**src/rtl/ascon_pkg.sv**
```systemverilog
// Shared types for the ASCON core arbiter: FSM state encoding and operation mode codes.
// mode_is_reserved() flags any mode the core cannot execute (1x codes).
package ascon_pkg;

    typedef enum logic [2:0] {
        IDLE  = 3'd0,
        GRANT = 3'd1,
        START = 3'd2,
        WAIT  = 3'd3,
        RESP  = 3'd4
    } arb_state_e;

    localparam logic [1:0] MODE_ENC = 2'b00;
    localparam logic [1:0] MODE_DEC = 2'b01;

    function automatic logic mode_is_reserved(input logic [1:0] mode);
        return !((mode == MODE_ENC) || (mode == MODE_DEC));
    endfunction

endpackage

```
**src/rtl/ascon_rr_pick.sv**
```systemverilog
// Combinational round-robin picker: first set request searching upward from last_grant+1 with wrap.
// Zero latency; pick_idx is don't-care (0) when any_valid is low.
module ascon_rr_pick #(
    parameter  int NUM_REQ = 2,
    localparam int IDX_W   = (NUM_REQ > 1) ? $clog2(NUM_REQ) : 1
) (
    input  logic [NUM_REQ-1:0] req,
    input  logic [IDX_W-1:0]   last_grant,
    output logic               any_valid,
    output logic [IDX_W-1:0]   pick_idx
);

    logic [IDX_W-1:0] cand;

    // Scan from the farthest candidate down so the nearest one after last_grant wins.
    always_comb begin
        any_valid = |req;
        pick_idx  = '0;
        cand      = '0;
        for (int i = NUM_REQ; i >= 1; i--) begin
            cand = IDX_W'((int'(last_grant) + i) % NUM_REQ);
            if (req[cand]) begin
                pick_idx = cand;
            end
        end
    end

endmodule

```
**src/rtl/ascon_arbiter.sv**
```systemverilog
// Round-robin sharing of one ASCON core among NUM_REQ requesters; ready at +1, core_start at +2, rsp 1 cycle after armed done.
// One op in flight, losers simply wait; optional WAIT watchdog under ASCON_ARB_TIMEOUT_EN.
module ascon_arbiter
    import ascon_pkg::*;
#(
    parameter  int NUM_REQ        = 2,
    parameter  int TIMEOUT_CYCLES = 4096,
    localparam int IDX_W          = (NUM_REQ > 1) ? $clog2(NUM_REQ) : 1
) (
    input  logic                    clk,
    input  logic                    rst_n,
    input  logic [NUM_REQ-1:0]      req_valid,
    input  logic [NUM_REQ-1:0][1:0] req_mode,
    output logic [NUM_REQ-1:0]      req_ready,
    output logic [NUM_REQ-1:0]      rsp_valid,
    output logic                    rsp_error,
    output logic                    core_start,
    output logic [1:0]              core_mode,
    input  logic                    core_done,
    input  logic                    core_error,
    output logic [IDX_W-1:0]        grant_idx,
    output logic                    busy,
    output logic                    timeout_flag
);

    arb_state_e         state_q, state_d;
    logic [IDX_W-1:0]   grant_q, grant_d;
    logic [IDX_W-1:0]   last_q, last_d;
    logic [1:0]         mode_q, mode_d;
    logic               armed_q, armed_d;
    logic [NUM_REQ-1:0] ready_q, ready_d;
    logic [NUM_REQ-1:0] rvld_q, rvld_d;
    logic               err_q, err_d;
    logic               start_q, start_d;
    logic [1:0]         cmode_q, cmode_d;
    logic               busy_q, busy_d;

    logic               any_valid;
    logic [IDX_W-1:0]   pick_idx;

`ifdef ASCON_ARB_TIMEOUT_EN
    localparam int              CNT_W    = (TIMEOUT_CYCLES > 2) ? $clog2(TIMEOUT_CYCLES) : 1;
    localparam logic [CNT_W-1:0] CNT_LAST = CNT_W'(TIMEOUT_CYCLES - 1);

    logic [CNT_W-1:0] cnt_q, cnt_d;
    logic             tflag_q, tflag_d;
`endif

    ascon_rr_pick #(
        .NUM_REQ(NUM_REQ)
    ) u_pick (
        .req       (req_valid),
        .last_grant(last_q),
        .any_valid (any_valid),
        .pick_idx  (pick_idx)
    );

    always_comb begin
        state_d = state_q;
        grant_d = grant_q;
        last_d  = last_q;
        mode_d  = mode_q;
        armed_d = armed_q;
        ready_d = '0;
        rvld_d  = '0;
        err_d   = 1'b0;
        start_d = 1'b0;
        cmode_d = 2'b00;
`ifdef ASCON_ARB_TIMEOUT_EN
        cnt_d   = cnt_q;
        tflag_d = tflag_q;
`endif
        case (state_q)
            IDLE: begin
                if (any_valid) begin
                    state_d           = GRANT;
                    grant_d           = pick_idx;
                    mode_d            = req_mode[pick_idx];
                    ready_d[pick_idx] = 1'b1;
                end
            end
            GRANT: begin
                if (mode_is_reserved(mode_q)) begin
                    state_d         = RESP;
                    rvld_d[grant_q] = 1'b1;
                    err_d           = 1'b1;
                end else begin
                    state_d = START;
                    start_d = 1'b1;
                    cmode_d = mode_q;
                end
            end
            START: begin
                state_d = WAIT;
                armed_d = 1'b0;
`ifdef ASCON_ARB_TIMEOUT_EN
                cnt_d   = '0;
`endif
            end
            WAIT: begin
                // Only a done seen after a low sample belongs to this operation.
                if (!core_done) begin
                    armed_d = 1'b1;
                end
                if (armed_q && core_done) begin
                    state_d         = RESP;
                    rvld_d[grant_q] = 1'b1;
                    err_d           = core_error;
                end
`ifdef ASCON_ARB_TIMEOUT_EN
                else if (cnt_q == CNT_LAST) begin
                    state_d         = RESP;
                    rvld_d[grant_q] = 1'b1;
                    err_d           = 1'b1;
                    tflag_d         = 1'b1;
                end else begin
                    cnt_d = cnt_q + 1'b1;
                end
`endif
            end
            RESP: begin
                state_d = IDLE;
                last_d  = grant_q;
            end
            default: begin
                state_d = IDLE;
            end
        endcase
        busy_d = (state_d != IDLE);
    end

    always_ff @(posedge clk or negedge rst_n) begin
        if (!rst_n) begin
            state_q <= IDLE;
            grant_q <= '0;
            last_q  <= IDX_W'(NUM_REQ - 1);
            mode_q  <= MODE_ENC;
            armed_q <= 1'b0;
            ready_q <= '0;
            rvld_q  <= '0;
            err_q   <= 1'b0;
            start_q <= 1'b0;
            cmode_q <= 2'b00;
            busy_q  <= 1'b0;
        end else begin
            state_q <= state_d;
            grant_q <= grant_d;
            last_q  <= last_d;
            mode_q  <= mode_d;
            armed_q <= armed_d;
            ready_q <= ready_d;
            rvld_q  <= rvld_d;
            err_q   <= err_d;
            start_q <= start_d;
            cmode_q <= cmode_d;
            busy_q  <= busy_d;
        end
    end

`ifdef ASCON_ARB_TIMEOUT_EN
    always_ff @(posedge clk or negedge rst_n) begin
        if (!rst_n) begin
            cnt_q   <= '0;
            tflag_q <= 1'b0;
        end else begin
            cnt_q   <= cnt_d;
            tflag_q <= tflag_d;
        end
    end

    assign timeout_flag = tflag_q;
`else
    // Watchdog compiled out: the flag is constant 0 for any legal TIMEOUT_CYCLES.
    assign timeout_flag = (TIMEOUT_CYCLES < 0);
`endif

    assign req_ready  = ready_q;
    assign rsp_valid  = rvld_q;
    assign rsp_error  = err_q;
    assign core_start = start_q;
    assign core_mode  = cmode_q;
    assign grant_idx  = grant_q;
    assign busy       = busy_q;

endmodule

```
**config.mk**
```make
export PLATFORM = ihp-sg13g2
export DESIGN_NAME = ascon_arbiter
export DESIGN_NICKNAME = d
export VERILOG_FILES = /design/src/rtl/ascon_pkg.sv /design/src/rtl/ascon_rr_pick.sv /design/src/rtl/ascon_arbiter.sv
export SDC_FILE = /design/constraint.sdc
export NUM_CORES = 1
export LEC_CHECK = 0
export ABC_AREA = 1
export BUFFER_PORTS_ARGS = -buffer_cell sg13g2_buf_2
export CELL_PAD_IN_SITES_DETAIL_PLACEMENT = 1
export CELL_PAD_IN_SITES_GLOBAL_PLACEMENT = 1
export CORE_AREA = 20 20 83 86
export DETAILED_ROUTE_END_ITERATION = 8
export DIE_AREA = 0 0 103 106
export MAX_ROUTING_LAYER = Metal4
export PLACE_DENSITY_LB_ADDON = 0.1
export SYNTH_ARGS = -nofsm -noshare
export SYNTH_HDL_FRONTEND = slang
export SYNTH_SLANG_ARGS = --single-unit
```
**constraint.sdc**
```tcl
create_clock -name clk -period 0.8 [get_ports clk]
set_input_delay 0 -clock clk [delete_from_list [all_inputs] [get_ports clk]]
set_output_delay 0 -clock clk [all_outputs]
set_load 0.01 [all_outputs]
```
==> flow_summary.json, run 1 <==
{
  "critPathCaptureType": "flop",
  "clkLatencyLatePin_ns": 0.18,
  "rsz0062_at_grt": "true",
  "slew_viol_final": 0,
  "drv_fanout": 0,
  "drive_above_1_share": 0.343,
  "layout_commonest_cell": "buf_2",
  "yosys.area.top_type": "dfrbpq_1",
  "wl_per_cell_um": 22.2,
  "grt_max_degree": 9,
  "n_fill_cell": 276,
  "hp-class": "in2reg",
  "fp.dieH_um": 106,
  "antenna_cells": 0,
  "rows": 16,
  "cts_tree": "built",
  "cts-root-buf": "buf_2",
  "final.period_utilization": 0.935,
  "cts.sink_count": 16,
  "maxSlewHeadroom": 0.905,
  "hold_viol": 0,
  "dr.pass1.iters": 2,
  "synthTopCellsByArea": "dfrbpq_1 (64%), nand2_1 (8.3%), inv_1 (5.3%)",
  "fin_area_mm2": 0.00149,
  "outcome": "finished clean",
  "grtUsageTotal": 0.0449,
  "syn_to_final_growth_pct": 21.1,
  "vias": 506,
  "cap_violations": 0,
  "skew_ns": 0.00157,
  "p_leak_nw": 141,
  "initial_core_util": 0.325,
  "num-nets-final": 111,
  "whs_path_depth": 3,
  "grt_pass1_vias": 549,
  "cts_buffer_depth": 2,
  "setup_tns_ns": 0,
  "grt_overflow_total": 0,
  "synth_cell_types": 17,
  "postSynthAreaPerCell_um2": 17.1,
  "syn_inst": 72,
  "power_density_mw_per_mm2": 1750,
  "peakVddDrop_mv": 16.6,
  "ys.warnings.count": 1,
  "fmaxAchievable_ghz": 1.34,
  "path_class": "reg2reg",
  "utilization": 0.394,
  "hpwl_mm": 1.74,
  "io_pins": 21,
  "cts_buffers": 5,
  "htree_num_levels": 2,
  "core_mm2": 0.00377,
  "final.min_clock_period_ns": 0.748,
  "die_x_um": 103,
  "drt_iter0_drc": 18,
  "instances_no_fill": 99,
  "synth_seq_cells": 16,
  "syn_area_mm2": 0.00123,
  "critPathArrivalTime_ns": 0.81,
  "dieArea_mm2": 0.0109,
  "portBuffers": 18,
  "ff2ff_path_depth": 5,
  "crit_required_ns": 0.87,
  "cp_max_fo": 6,
  "tapcell.inserted": 0,
  "setup_viol_count_final": 0,
  "antenna_found_initial": 0,
  "route.detailed.drc": 0,
  "dpl_cell_area_mm2": 0.00140,
  "worstMarginPinSlew_ns": 0.239,
  "ant_nets": 0,
  "synth_top_area_share": 0.638,
  "seq_area_frac_synth": 0.638,
  "vias_per_cell": 5.11,
  "start_kind": "flop",
  "gp_congestion": 0.638,
  "grt_pass1_wl_mm": 3.45,
  "dpl.cell_count": 91,
  "final_cell_mix": "buf_2 (24), dfrbpq_1 (14), nand2_1 (13)",
  "power_w": 0.00260,
  "path_clk_slew_ns": 0.05,
  "drt_wl_total_mm": 2.19
}
## synth_stat cells, drive strengths merged
master / n
nand2b: 4
nor2: 5
buf: 2
nand2: 15
nand3: 5
nand4: 2
a22oi: 1
a21oi: 2
nor2b: 1
tielo: 1
inv: 14
dfrbpq: 16
o21ai: 4
## per-layer routing
metal | vias to the layer above | global-route usage | routed length (um)
Metal1 | 285 | - | -
Metal2 | 221 | 0.0805 | 1200
Metal3 | 0 | 0.0517 | 988
Metal4 | 0 | 0 | 0
Metal5 | - | - | 0
## flip-flops by register name, summed over array words and instances, names as in the netlist
| register | flops |
|---|---|
| grant_idx | 1 |
| rsp_error | 1 |
| core_mode | 1 |
| busy | 1 |
| last_q | 1 |
| state_q | 3 |
| armed_q | 1 |
| req_ready | 2 |
| core_start | 1 |
| rsp_valid | 2 |
| mode_q | 2 |
## through the flow
stage	setup slack (ns)	hold WS (ns)
final	0.0523	0.0263
after global routing	-0.00555	0.00961
after CTS	0.0307	0.0133
after detailed placement	0.0433	0.183
after global placement	0.0733	0.184
after floorplan	0.143	0.0970
## worst max-delay path, stage by stage, from the launching register on
cell and delay, ns:
dfrbpq_2 0.21, nor2_2 0.07, nand2_2 0.06, nor2_2 0.13, nand3_1 0.12, nand2_1 0.05
## where the power goes
part | switching [W] | total [W] | internal (W)
logic | 0.000363 | 0.000645 | 0.000282
clock network | 0.000163 | 0.000286 | 0.000123
registers | 0.000114 | 0.00167 | 0.00156
## logic make-up after synthesis
group                  share of synthesized area
buffers and inverters                     0.0768
and+or+nand+nor                            0.226
AOI/OAI and AO/OA                         0.0531
DFF                                        0.638
other                                    0.00591
## final cells by class
class | count | area [um^2] | share of cell area
Tie cell | 2 | 14.5 | 0.00976
Inverter | 14 | 83.5 | 0.0561
Sequential cell | 16 | 787 | 0.529
Multi-Input combinational cell | 39 | 347 | 0.233
Clock buffer | 5 | 45.4 | 0.0305
Timing Repair Buffer | 23 | 210 | 0.141
## final timing paths
path                                end       start  slack (ns)
max reg2reg                   mode_q[0]  state_q[0]        0.05
min in group asynchronous    state_q[1]       rst_n        0.23
max                           mode_q[0]  state_q[0]        0.05
min reg2reg                core_mode[0]   mode_q[0]        0.28
max in group asynchronous  rsp_valid[1]       rst_n        0.53
min                             armed_q   core_done        0.03
## repair_timing
item / CTS / global route
setup buffers: 0 / 2
endpoints found under the hold margin: 1 / 0
setup endpoints to repair: 0 / 7
hold buffers: 1 / 0
gates resized for setup: 0 / 4
No activity file was read; power rests on OpenSTA's default activity.
==> inputs of run 2 (changes only) <==
==> constraint.sdc (replaced) <==
create_clock -name clk -period 0.85 [get_ports clk]
set_input_delay 0 -clock clk [delete_from_list [all_inputs] [get_ports clk]]
set_output_delay 0 -clock clk [all_outputs]
set_load 0.01 [all_outputs]
==> run 2 against run 1 <==
  * Fmax up 1.6%
  * Global-route usage about the same
  * Clock skew up 0.0050 ns
  * Clock power down 3%
  * Sequential cell count unchanged
  * Setup slack better by 0.062 ns
  * Worst hold slack worse by 0.0027 ns
  * Power down 7.2%
  * Non-clock buffer count down 1
  * Largest cell class unchanged
  * Largest power group unchanged
==> flow_summary.json, run 2 (same netlist as run 1, synthesis figures left out) <==
{
  "outcome": "finished clean",
  "path_clk_slew_ns": 0.05,
  "maxSlewHeadroom": 0.915,
  "die_x_um": 103,
  "route.detailed.drc": 0,
  "clkLatencyLatePin_ns": 0.18,
  "fmaxAchievable_ghz": 1.36,
  "tapcell.inserted": 0,
  "wl_per_cell_um": 21.6,
  "dr.pass1.iters": 2,
  "largest_reg_flops": 3,
  "slew_viol_final": 0,
  "r2r_start": "state_q[2]",
  "hold_viol": 0,
  "hp-class": "in2reg",
  "rrSetupSlack_ns": 0.11,
  "wl_metal4_um": 0,
  "final_cell_mix": "buf_2 (23), dfrbpq_1 (15), nand2_1 (14)",
  "portBuffers": 18,
  "antenna_found_initial": 0,
  "rsz0062_at_grt": "false",
  "drive_above_1_share": 0.316,
  "grt_pass1_wl_mm": 3.48,
  "ant_nets": 0,
  "instances_no_fill": 98,
  "cts_tree": "built",
  "cp_max_fo": 4,
  "vias": 498,
  "cp_slowest_cell": "dfrbpq_1",
  "cap_violations": 0,
  "grt_pass1_vias": 554,
  "power_density_mw_per_mm2": 1630,
  "holdPathEnd": "armed_q",
  "r2r_end": "rsp_valid[1]",
  "dieArea_mm2": 0.0109,
  "path_class": "reg2reg",
  "final.period_utilization": 0.866,
  "cp.depth": 3,
  "p_leak_nw": 139,
  "syn_to_final_growth_pct": 20.4,
  "cts.sink_count": 16,
  "drt_iter0_drc": 25,
  "whs_path_depth": 3,
  "htree_num_levels": 2,
  "worstMarginPinSlew_ns": 0.213,
  "cts-root-buf": "buf_2",
  "peakVddDrop_mv": 4.95,
  "start_kind": "flop",
  "critPathArrivalTime_ns": 0.78,
  "io_pins": 21,
  "hpwl_mm": 1.70,
  "num-nets-final": 110,
  "skew_ns": 0.00658,
  "worst_path_largest_cell_delay_ns": 0.21,
  "crit_required_ns": 0.90,
  "hold_path.startpoint": "core_done",
  "final.min_clock_period_ns": 0.736,
  "drv_fanout": 0,
  "cts_buffer_depth": 2,
  "dpl.cell_count": 91,
  "fp.dieH_um": 106,
  "critPathBufInv": 1,
  "ff2ff_path_depth": 3,
  "grt_max_degree": 8,
  "timing.critical_path.cells": "inv_2, nand4_1, a21oi_1",
  "cts_buffers": 5,
  "critPathCaptureType": "flop",
  "utilization": 0.392,
  "gp_congestion": 0.637,
  "core_mm2": 0.00377,
  "wirelength_metal2_mm": 1.16,
  "setup_tns_ns": 0,
  "vias_per_cell": 5.08,
  "top_register": "state_q",
  "grt_overflow_total": 0,
  "antenna_cells": 0,
  "crit_family": "flip-flops",
  "drt_wl_total_mm": 2.12,
  "setup_viol_count_final": 0,
  "initial_core_util": 0.325,
  "grtUsageTotal": 0.0448,
  "dr_wl_metal3_um": 959,
  "rows": 16,
  "layout_commonest_cell": "buf_2"
}
==> run 2: cell types whose count changed in the layout (fill, tap and decap cells not counted), sizes merged <==
cell	delta
buf	-2
dlygate4sd3	+1
==> run 2: how the worst max path moves through the flow <==
stage	end	start	slack [ns]
after floorplan	mode_q[1]	state_q[0]	0.19
after global placement	mode_q[0]	state_q[0]	0.12
after detailed placement	mode_q[1]	state_q[0]	0.1
after CTS	mode_q[1]	state_q[0]	0.07
after global routing	mode_q[0]	state_q[0]	0.03
final	rsp_valid[1]	state_q[2]	0.11
==> run 2: power by group <==
part,internal [W],switching [W]
registers,0.00146,0.000105
clock network,0.000116,0.000160
logic,0.000247,0.000325
total,0.00182,0.000590
==> run 2: final cells by class <==
class	instances	area (um^2)
timing repair buffer	22	210
fill	282	2300
multi-input combinational	39	343
clock buffer	5	45.4
tie	2	14.5
sequential	16	786
inverter	14	79.8
==> run 2: worst reg2reg max path, stage delays in order, from the launching register on <==
cell and delay (ns):
dfrbpq_1 0.21, inv_2 0.06, nand4_1 0.21, a21oi_1 0.12
==> run 2: repair_timing <==
action                                  CTS  global route
gates resized for setup                   0             1
setup buffers                             0             0
endpoints found under the hold margin     1             2
endpoints found under the setup margin    0             1
hold buffers                              1             1
==> run 2: metal layers <==
| metal | GRT usage | vias up | share of wire |
|---|---|---|---|
| Metal5 | - | - | 0 |
| Metal4 | 0 | 0 | 0 |
| Metal3 | 0.0494 | 0 | 0.45 |
| Metal2 | 0.0832 | 212 | 0.55 |
| Metal1 | - | 286 | - |
==> run 2: through the flow <==
step	instance area (um^2)	setup slack [ns]	power [W]	hold WS (ns)
final	1480	0.114	0.00241	0.0236
after CTS	1460	0.0727	0.00244	0.0168
after global routing	1480	0.0330	0.00257	0.0182
after detailed placement	1400	0.0960	0.00216	0.182
after global placement	1400	0.118	0.00216	0.181
after floorplan	1240	0.193	0.00193	0.0970
